**src/rtl/sound_mixer.sv**
```systemverilog
`default_nettype none
// ============================================================================
//  Module   : sound_mixer
//  Purpose  : Game-Boy style four-channel stereo mixer. On each sample_strobe
//             the channel levels and panning/volume registers are captured,
//             summed per side, scaled by master volume and pushed into a
//             small stereo sample FIFO drained by a valid/ready consumer.
//  Revision : 1.0  initial release
// ----------------------------------------------------------------------------
//  Parameters
//    FIFO_DEPTH      stereo entries buffered (power of two, 2..16)
//  Ports
//    clk             single clock
//    reset           synchronous active-high reset
//    sample_strobe   one-cycle request for one mixed stereo sample
//    ch1..4_level    4-bit channel output levels
//    nr50            [6:4] left volume, [2:0] right volume (7,3 ignored)
//    nr51            [7:4] left enables ch4..ch1, [3:0] right enables ch4..ch1
//    sound_enable    master on (NR52 bit 7)
//    out_valid       FIFO head holds a sample
//    out_ready       consumer accepts head this cycle
//    out_left/right  head sample
//    fifo_count      occupied entries
//    overflow        sticky dropped-sample flag
//    overflow_clear  clears overflow
//  Build option
//    SOUND_MIXER_DC_CENTER_EN  when defined, samples are two's-complement
//                              centred on zero: (product<<7) - 30720
// ============================================================================
module sound_mixer #(
    parameter int FIFO_DEPTH = 4
) (
    input  logic                            clk,
    input  logic                            reset,
    input  logic                            sample_strobe,
    input  logic [3:0]                      ch1_level,
    input  logic [3:0]                      ch2_level,
    input  logic [3:0]                      ch3_level,
    input  logic [3:0]                      ch4_level,
    input  logic [7:0]                      nr50,
    input  logic [7:0]                      nr51,
    input  logic                            sound_enable,
    output logic                            out_valid,
    input  logic                            out_ready,
    output logic [15:0]                     out_left,
    output logic [15:0]                     out_right,
    output logic [$clog2(FIFO_DEPTH):0]     fifo_count,
    output logic                            overflow,
    input  logic                            overflow_clear
);

    localparam int PTR_W = $clog2(FIFO_DEPTH);
    localparam int CNT_W = PTR_W + 1;

    // nr50 bits 7 and 3 (VIN routing) have no effect on the mix
    logic unused_nr50_bits;
    assign unused_nr50_bits = nr50[7] ^ nr50[3];

    // ------------------------------------------------------------------
    // S1: capture inputs on the strobe
    // ------------------------------------------------------------------
    logic       s1_valid;
    logic [3:0] s1_l1, s1_l2, s1_l3, s1_l4;
    logic [2:0] s1_vol_l, s1_vol_r;
    logic [7:0] s1_nr51;
    logic       s1_en;

    always_ff @(posedge clk) begin
        if (reset) begin
            s1_valid <= 1'b0;
        end else begin
            s1_valid <= sample_strobe;
        end
        if (sample_strobe) begin
            s1_l1    <= ch1_level;
            s1_l2    <= ch2_level;
            s1_l3    <= ch3_level;
            s1_l4    <= ch4_level;
            s1_vol_l <= nr50[6:4];
            s1_vol_r <= nr50[2:0];
            s1_nr51  <= nr51;
            s1_en    <= sound_enable;
        end
    end

    // ------------------------------------------------------------------
    // S2: per-side sum of enabled channels (mask bit 0 = ch1 ... 3 = ch4)
    // ------------------------------------------------------------------
    function automatic logic [5:0] side_sum(input logic [3:0] mask,
                                            input logic [3:0] a,
                                            input logic [3:0] b,
                                            input logic [3:0] c,
                                            input logic [3:0] d);
        side_sum = {2'b00, a & {4{mask[0]}}} + {2'b00, b & {4{mask[1]}}}
                 + {2'b00, c & {4{mask[2]}}} + {2'b00, d & {4{mask[3]}}};
    endfunction

    logic       s2_valid;
    logic [5:0] s2_sum_l, s2_sum_r;
    logic [2:0] s2_vol_l, s2_vol_r;
    logic       s2_en;

    always_ff @(posedge clk) begin
        if (reset) begin
            s2_valid <= 1'b0;
        end else begin
            s2_valid <= s1_valid;
        end
        s2_sum_l <= side_sum(s1_nr51[7:4], s1_l1, s1_l2, s1_l3, s1_l4);
        s2_sum_r <= side_sum(s1_nr51[3:0], s1_l1, s1_l2, s1_l3, s1_l4);
        s2_vol_l <= s1_vol_l;
        s2_vol_r <= s1_vol_r;
        s2_en    <= s1_en;
    end

    // ------------------------------------------------------------------
    // S3: scale by (volume + 1); 60 * 8 = 480 fits in 9 bits
    // ------------------------------------------------------------------
    logic       s3_valid;
    logic [8:0] s3_prod_l, s3_prod_r;
    logic       s3_en;
    logic [3:0] vol_l_p1, vol_r_p1;

    assign vol_l_p1 = {1'b0, s2_vol_l} + 4'd1;
    assign vol_r_p1 = {1'b0, s2_vol_r} + 4'd1;

    always_ff @(posedge clk) begin
        if (reset) begin
            s3_valid <= 1'b0;
        end else begin
            s3_valid <= s2_valid;
        end
        s3_prod_l <= {3'b000, s2_sum_l} * {5'b00000, vol_l_p1};
        s3_prod_r <= {3'b000, s2_sum_r} * {5'b00000, vol_r_p1};
        s3_en     <= s2_en;
    end

    // ------------------------------------------------------------------
    // Sample formatting
    // ------------------------------------------------------------------
    logic [15:0] raw_l, raw_r, smp_l, smp_r;

    assign raw_l = {s3_prod_l, 7'b0000000};
    assign raw_r = {s3_prod_r, 7'b0000000};

`ifdef SOUND_MIXER_DC_CENTER_EN
    // Modulo-2^16 subtraction yields the two's-complement result directly
    assign smp_l = s3_en ? (raw_l - 16'd30720) : 16'h0000;
    assign smp_r = s3_en ? (raw_r - 16'd30720) : 16'h0000;
`else
    assign smp_l = s3_en ? raw_l : 16'h0000;
    assign smp_r = s3_en ? raw_r : 16'h0000;
`endif

    // ------------------------------------------------------------------
    // Sample FIFO
    // ------------------------------------------------------------------
    logic [15:0]      mem_l [FIFO_DEPTH];
    logic [15:0]      mem_r [FIFO_DEPTH];
    logic [PTR_W-1:0] wr_ptr, rd_ptr;
    logic [CNT_W-1:0] count;
    logic             full, rd_en, wr_en, drop;

    assign full  = (count == CNT_W'(FIFO_DEPTH));
    assign rd_en = out_valid & out_ready;
    // A write into a full FIFO still succeeds when the head leaves this cycle
    assign wr_en = s3_valid & (~full | rd_en);
    assign drop  = s3_valid & full & ~rd_en;

    always_ff @(posedge clk) begin
        if (wr_en) begin
            mem_l[wr_ptr] <= smp_l;
            mem_r[wr_ptr] <= smp_r;
        end
    end

    always_ff @(posedge clk) begin
        if (reset) begin
            wr_ptr   <= '0;
            rd_ptr   <= '0;
            count    <= '0;
            overflow <= 1'b0;
        end else begin
            // Power-of-two depth: pointer wrap is natural overflow
            if (wr_en) wr_ptr <= wr_ptr + PTR_W'(1);
            if (rd_en) rd_ptr <= rd_ptr + PTR_W'(1);
            case ({wr_en, rd_en})
                2'b10:   count <= count + CNT_W'(1);
                2'b01:   count <= count - CNT_W'(1);
                default: count <= count;
            endcase
            // A drop in the same cycle as a clear wins
            if (drop)
                overflow <= 1'b1;
            else if (overflow_clear)
                overflow <= 1'b0;
        end
    end

    assign out_valid  = (count != '0);
    assign fifo_count = count;
    assign out_left   = out_valid ? mem_l[rd_ptr] : 16'h0000;
    assign out_right  = out_valid ? mem_r[rd_ptr] : 16'h0000;

endmodule
`default_nettype wire
```
**config.mk**
```make
export PLATFORM = ihp-sg13g2
export DESIGN_NAME = sound_mixer
export DESIGN_NICKNAME = d
export VERILOG_FILES = /design/src/rtl/sound_mixer.sv
export SDC_FILE = /design/constraint.sdc
export NUM_CORES = 1
export LEC_CHECK = 0
export BUFFER_PORTS_ARGS = -buffer_cell sg13g2_buf_2
export CORE_MARGIN = 35
export CORE_UTILIZATION = 25
export CTS_CLUSTER_DIAMETER = 120
export CTS_CLUSTER_SIZE = 4
export DETAILED_ROUTE_END_ITERATION = 8
export HOLD_SLACK_MARGIN = 0.12
export SYNTH_ARGS = -nofsm -noshare
export SYNTH_HDL_FRONTEND = slang
export SYNTH_SLANG_ARGS = --single-unit
```
**constraint.sdc**
```tcl
create_clock -name clk -period 2.4 [get_ports clk]
set_input_delay 0.12 -clock clk [delete_from_list [all_inputs] [get_ports clk]]
set_output_delay 0.12 -clock clk [all_outputs]
set_load 0.1 [all_outputs]
```
==> results of run 1 <==
## synthesized netlist by cell type, types with 13 or more instances
cell type and number:
nand2_1 172, xor2_1 25, buf_1 82, nor2_1 52
nor3_1 22, nand4_1 16, nand3_1 30, xnor2_1 41
dfrbpq_1 154, nand2b_1 14, a21oi_1 32, buf_2 14
inv_1 26, a221oi_1 13, and2_1 44, a22oi_1 18
mux2_1 34, mux4_1 18, nor2b_1 18, a21o_1 20
o21ai_1 138
## per-layer routing
| layer | up-vias | global-route usage [%] |
|---|---|---|
| Metal1 | 4113 | - |
| Metal2 | 3323 | 8.593 |
| Metal3 | 118 | 6.242 |
| Metal4 | 0 | 0 |
| Metal5 | - | 0 |
## sequential cells by signal, summed over array words and instances (netlist names), 2 cells and up, named ones only
name and cells:
wr_ptr 2, s1_l4 4, s1_l1 4, s1_vol_l 3
s1_nr51 8, s2_sum_l 6, s1_l3 4, s1_l2 4
mem_r 36, mem_l 36, s1_vol_r 3, s3_prod_r 9
s3_prod_l 9, s2_vol_l 3, fifo_count 3, rd_ptr 2
s2_sum_r 6, s2_vol_r 3
## stage by stage
step           setup slack [ns]  hold slack [ns]  total power, mW
5_1_grt                  0.3047           0.2101            9.102
3_3_place_gp             0.5832           0.1987            5.724
3_5_place_dp             0.4973           0.2020            5.770
6_report                 0.4588           0.1851            8.687
4_1_cts                  0.4925           0.1746            8.728
2_1_floorplan            0.4923           0.1727            5.486
## power by group
part / switching [mW] / internal [mW]
registers: 0.142 / 3.94
logic: 0.983 / 0.732
clock network: 0.903 / 1.98
## worst max path at each step
stage / endpoint / slack [ns] / cells past startpoint / from
floorplan: out_left[14] / 0.49 / 5 / fifo_count[1]$_SDFFE_PP0P_
global placement: s2_sum_r[4]$_DFF_P_ / 0.58 / 9 / s1_nr51[0]$_DFFE_PP_
detailed placement: s2_sum_r[4]$_DFF_P_ / 0.50 / 9 / s1_nr51[0]$_DFFE_PP_
CTS: s2_sum_r[4]$_DFF_P_ / 0.49 / 9 / s1_nr51[0]$_DFFE_PP_
global route: s3_prod_r[7]$_DFF_P_ / 0.30 / 10 / s2_vol_r[2]$_DFF_P_
finish: s2_sum_r[4]$_DFF_P_ / 0.46 / 9 / s1_nr51[0]$_DFFE_PP_
## worst reg2reg max path, stage delays in order, from the launching register on
cell	delay, ns
dfrbpq_1	0.26
nand2_2	0.10
xnor2_1	0.12
xnor2_1	0.23
xor2_1	0.31
a21o_1	0.16
nand4_1	0.25
a221oi_1	0.19
o21ai_1	0.11
xnor2_1	0.10
## timing repair
action	4_1_cts	5_1_grt
hold buffers	39	0
hold endpoints to repair	44	0
setup buffers	0	0
endpoints found under the setup margin	0	0
resized for setup	0	0
## cell type report
type,instances,area (um^2)
clock buffers,49,1504
inverters,27,148.8
fillers,4348,45070
multi-input cells,760,8069
repair buffers,170,1693
clock inverters,6,32.66
tie cells,168,1219
flip-flops and latches,154,7544
## kinds of logic (layout without fill, tap and decap cells)
family,count (synthesis),count (layout),synth area share (%)
AOI/OAI and AO/OA,222,222,13.17
and+or+nand+nor,419,419,21.56
muxes,53,53,7.938
buffers and inverters,131,252,6.218
other,2,168,0.08711
xor gates and xnor gates,66,66,5.749
DFF,154,154,45.28
## cells in the final DEF, fill, tap and decap left out, drive strengths merged, types with 30 or more instances in the layout
cell,instances
buf,180
nand2,174
dfrbpq,154
tiehi,154
o21ai,138
nor2,53
and2,44
xnor2,41
dlygate4sd3,39
mux2,35
a21oi,33
inv,33
nand3,30
==> metrics.csv, run 1 <==
metric,value,unit
FMAX,515.1,MHz
Lkg Pwr,2918,nW
Critical Path End Type,flip-flop,
placed cell area,18040,um^2
Top Layer Used,Metal4,
hold_sp,sample_strobe,
clock-pin slew on the worst setup and hold paths,0.03,ns
Mapped Cells,1047,
1st-pass router iterations,4,
"Seq/Total Area, Yosys",45.28,%
max-fanout violation count,1,
htree depth,5,
Area Growth Syn to Fin,21.29,%
top_reg_cell synth,dfrbpq_1,
Placer Congestion,0.4944,
Layout Cell Area excl Fill,20210,um^2
core area,65280,um^2
Mapped Avg Cell Area,15.92,um^2
pwr dens,429.8,nW/um^2
Post-DP HPWL,23150,um
DRT Metal2 WL,15700,um
Die Y,328.2,um
Port Buffers,58,
initial antenna violation count,0,
CTS buffer count,49,
global route overflow,0,
RR Endpoint,s2_sum_r[4]$_DFF_P_,
vias per cell,5.663,
worst path cell trace,"nand2_2, xnor2_1, xnor2_1, xor2_1, a21o_1, nand4_1, a221oi_1, o21ai_1, xnor2_1",
Crit path largest cell delay,0.31,ns
"area leader, netlist",dfrbpq_1,
Unique masters post-synth,39,
Worst setup SP type,flip-flop,
total number of tap cells,0,
final hold vios,0,
clk sinks,154,
CTS tree,done,
Max VDD drop,19.67,mV
Total GRT Usage,3.656,%
Worst path most repeated cell,xnor2_1,
setup violators final,0,
clock root buffer,buf_8,
status,finished with violations,
Max-Cap Viols,0,
worst-case reg-to-reg path depth,9,
non-filler cells in the finished layout,1334,
Slew headroom,77.60,%
Seq cells post-synth,154,
DRT Wirelength,30130,um
worst path arrival time,2.19,ns
worst skew pair latency,0.37,ns
Metal3 WL,13940,um
drt wl/cell,22.59,um
vias in the first global route,7565,
Critical Setup Path Class,flip-flop to flip-flop,
DRT iter0 DRCs,271,
Top delay family on crit path,XOR/XNOR gates,
row cnt,67,
Inst Count DP,1240,
die footprint,107700,um^2
largest net degree at the start of global routing,17,
maximum fanout along the worst path,7,
violated checks,max-fanout violations,
first-pass GRT wire length,47830,um
Max Clock Skew,0.006361,ns
Hold Path End,s1_l4[3]$_DFFE_PP_,
Yosys Warn Count,1,
"Cell Area, Synth",16660,um^2
Starting Density,25.53,%
fin. max-slew vios,0,
# IOs,75,
Final Net Count,1368,
Die Width,328.2,um
share of cells above drive strength 1,8.546,%
Least-Margin Pin Slew,0.5617,ns
Layout Utilization,30.96,%
Fin Setup TNS,0,ns
ANT cells,0,
Final ANT Viol Nets,0,
Metal4 wire length,487,um
type of the tightest min-delay check,input port to flip-flop,
RSZ-0062 raised after global routing,no,
Hold Crit Depth,4,
# DRC,0,
Worst Path Required,2.65,ns
Synth top area share,45.28,%
Buf/Inv on CP,0,
synth top area cells,"dfrbpq_1 45%, o21ai_1 7.5%, nand2_1 7.5%, mux4_1 4.1%, mux2_1 3.7%",
R2R Path Start,s1_nr51[0]$_DFFE_PP_,
min Tclk post-route,1.941,ns
"Slowest-stage cell, CP",xor2_1,
R2R Setup Slk,0.46,ns
fin crit share,80.88,%
Longest Clk Path Bufs,3,
vias after detailed routing,7554,
No activity file was read; power rests on OpenSTA's default activity.
==> inputs of run 2 (changes only) <==
--- a/config.mk
+++ b/config.mk
@@ -5,6 +5,7 @@
 export SDC_FILE = /design/constraint.sdc
 export NUM_CORES = 1
 export LEC_CHECK = 0
+export ABC_AREA = 1
 export BUFFER_PORTS_ARGS = -buffer_cell sg13g2_buf_2
 export CORE_MARGIN = 35
 export CORE_UTILIZATION = 25
==> constraint.sdc (replaced) <==
create_clock -name clk -period 1.65 [get_ports clk]
set_input_delay 0.0825 -clock clk [delete_from_list [all_inputs] [get_ports clk]]
set_output_delay 0.0825 -clock clk [all_outputs]
set_load 0.1 [all_outputs]
==> run 2 against run 1 <==
Against the previous run: the flow finishes with violations (max-fanout violations, negative setup slack); global-route usage decreased by 0.11 points; cell area decreased by 5.1%; sequential cell count unchanged; critical path type unchanged; sequential power increased by 49%.
==> metrics.csv, run 2 <==
metric,value,unit
non-filler cells in the finished layout,1295,
Die Width,312.7,um
first-pass GRT wire length,41450,um
core area,57730,um^2
share of cells above drive strength 1,14.59,%
most frequent cells in the layout,"156 x nand2_1, 154 x tiehi, 143 x dfrbpq_1",
Starting Density,25.50,%
"Cell Area, Synth",14720,um^2
post-synthesis mux area share,3.821,%
die footprint,97760,um^2
min Tclk post-route,1.708,ns
DRT Wirelength,26770,um
setup violators final,3,
Critical Setup Path Class,flip-flop to flip-flop,
Fin Setup TNS,-0.1118,ns
Critical Path End Type,flip-flop,
post-synthesis compound-gate area fraction,11.13,%
worst-case reg-to-reg path depth,17,
Mapped Avg Cell Area,15.71,um^2
Lkg Pwr,2519,nW
type of the tightest min-delay check,flip-flop to flip-flop,
total number of tap cells,0,
Yosys Warn Count,1,
final worst slack,-0.05810,ns
FMAX,585.4,MHz
Max-Cap Viols,0,
synth top area cells,"dfrbpq_1 51%, nand2_1 8.5%, o21ai_1 6.4%, mux2_1 3.8%, xor2_1 3.7%",
pwr dens,724.3,nW/um^2
Slew headroom,90.40,%
Unique masters post-synth,29,
clock-pin slew on the worst setup and hold paths,0.03,ns
1st-pass router iterations,4,
status,finished with violations,
ANT cells,0,
htree depth,5,
clock root buffer,buf_8,
violated checks,"max-fanout violations, negative setup slack",
fin. max-slew vios,0,
Max Clock Skew,0.03122,ns
fin crit share,103.5,%
# DRC,0,
top post-synthesis cells by count,"173 x nand2_1, 154 x dfrbpq_1, 104 x o21ai_1",
clk sinks,154,
Placer Congestion,0.4855,
maximum fanout along the worst path,4,
worst hold margin,0.1963,ns
top_reg_cell synth,dfrbpq_1,
top-count cell post-synth,nand2_1,
Layout Utilization,33.22,%
Longest Clk Path Bufs,3,
vias in the first global route,6724,
worst skew pair latency,0.38,ns
Inst Count DP,1175,
drt wl/cell,20.67,um
Simple-Gate Fraction of Synth Area,20.16,%
global route overflow,0,
max-fanout violation count,1,
Post-DP HPWL,20370,um
initial antenna violation count,0,
combinational family with the most area after synthesis,simple AND/OR/NAND/NOR gates,
Least-Margin Pin Slew,0.2406,ns
Design Power,13.89,mW
largest net degree at the start of global routing,17,
vias per cell,5.078,
R2R Setup Slk,-0.06,ns
Seq cells post-synth,154,
row cnt,63,
Final Net Count,1329,
RSZ-0062 raised after global routing,yes,
Die Y,312.7,um
vias after detailed routing,6576,
DRT iter0 DRCs,209,
Largest regs,"mem_l: 36 flops, mem_r: 36 flops",
xor and xnor fraction of the mapped netlist area,7.296,%
Mapped Cells,937,
Total GRT Usage,3.548,%
Final ANT Viol Nets,0,
CTS tree,done,
# IOs,75,
worst path arrival time,1.95,ns
CTS buffer count,49,
Hold Crit Depth,0,
"commonest non-fill, non-tap cell in the layout",nand2_1,
"area leader, netlist",dfrbpq_1,
Synth top area share,51.25,%
Max VDD drop,33.97,mV
"Seq/Total Area, Yosys",51.25,%
Area Growth Syn to Fin,30.27,%
final hold vios,0,
Worst setup SP type,flip-flop,
Port Buffers,58,
Worst Path Required,1.89,ns
## run 2: changes by cell type in the layout (fill, tap and decap cells not counted), moves of 18 or more
cell | previous run | this run
inv_1 | 32 | 82
nand2_2 | 2 | 38
mux4_1 | 18 | 0
a21oi_1 | 32 | 52
o21ai_1 | 138 | 104
and2_1 | 44 | 1
nand2b_1 | 14 | 45
## run 2: layer usage
metal | global-route usage [%] | up-vias | routed length (um)
Metal4 | 0.05160 | 0 | 424
Metal1 | - | 3676 | -
Metal2 | 8.958 | 2812 | 15630
Metal3 | 5.520 | 88 | 10720
Metal5 | 0 | - | 0
## run 2: final timing paths
check / from / to
max reg2reg: s2_vol_r[0]$_DFF_P_ / s3_prod_r[8]$_DFF_P_
min reg2reg: s2_en$_DFF_P_ / s3_en$_DFF_P_
min: s2_en$_DFF_P_ / s3_en$_DFF_P_
max: s2_vol_r[0]$_DFF_P_ / s3_prod_r[8]$_DFF_P_
## run 2: worst max-delay path: stages, from the launching register on
cell	delay [ns]
dfrbpq_2	0.20
nand3_1	0.05
buf_4	0.10
nand2_2	0.07
o21ai_1	0.15
buf_1	0.11
buf_1	0.07
buf_1	0.07
nand2_1	0.08
xnor2_1	0.13
xnor2_1	0.14
xnor2_1	0.14
nand2_2	0.07
nand2_2	0.05
nand2_2	0.06
nand2_2	0.05
nand2_2	0.05
nand2_2	0.03
## run 2: kinds of logic (layout without fill, tap and decap cells)
kind of cell,count (synthesis),in the layout
AO/OA/AOI/OAI,177,177
XOR/XNOR,74,74
buffers and inverters,136,328
flip-flops,154,154
multiplexers,31,31
other,2,168
AND/OR/NAND/NOR,363,363
## run 2: repair_timing
item	in CTS	in global routing
resized for setup	19	45
setup buffers	7	17
hold buffers	40	1
hold endpoints to repair	44	5
endpoints found under the setup margin	11	26
pin swaps	5	34
## run 2: per-stage QoR
step	setup slack [ns]	instance area (um^2)
floorplan	-0.08749	15930
global placement	0.01522	16510
detailed placement	-0.01339	16510
CTS	0.009616	18880
global route	-0.1713	19180
finish	-0.05810	19180
## run 2: area by class of cell
type	instances	area, um^2
tie cells	168	1219
fillers	3763	38550
inverters	83	475.4
clock buffers	49	1504
multi-input cells	645	6361
clock inverters	6	32.66
repair buffers	190	2021
flip-flops and latches	154	7564
## run 2: power breakdown
group          switching (mW)  total [mW]  internal (mW)
Sequential              0.224        6.08           5.85
Clock                    1.28        4.16           2.88
Combinational            2.25        3.65           1.40
Total                    3.75        13.9           10.1
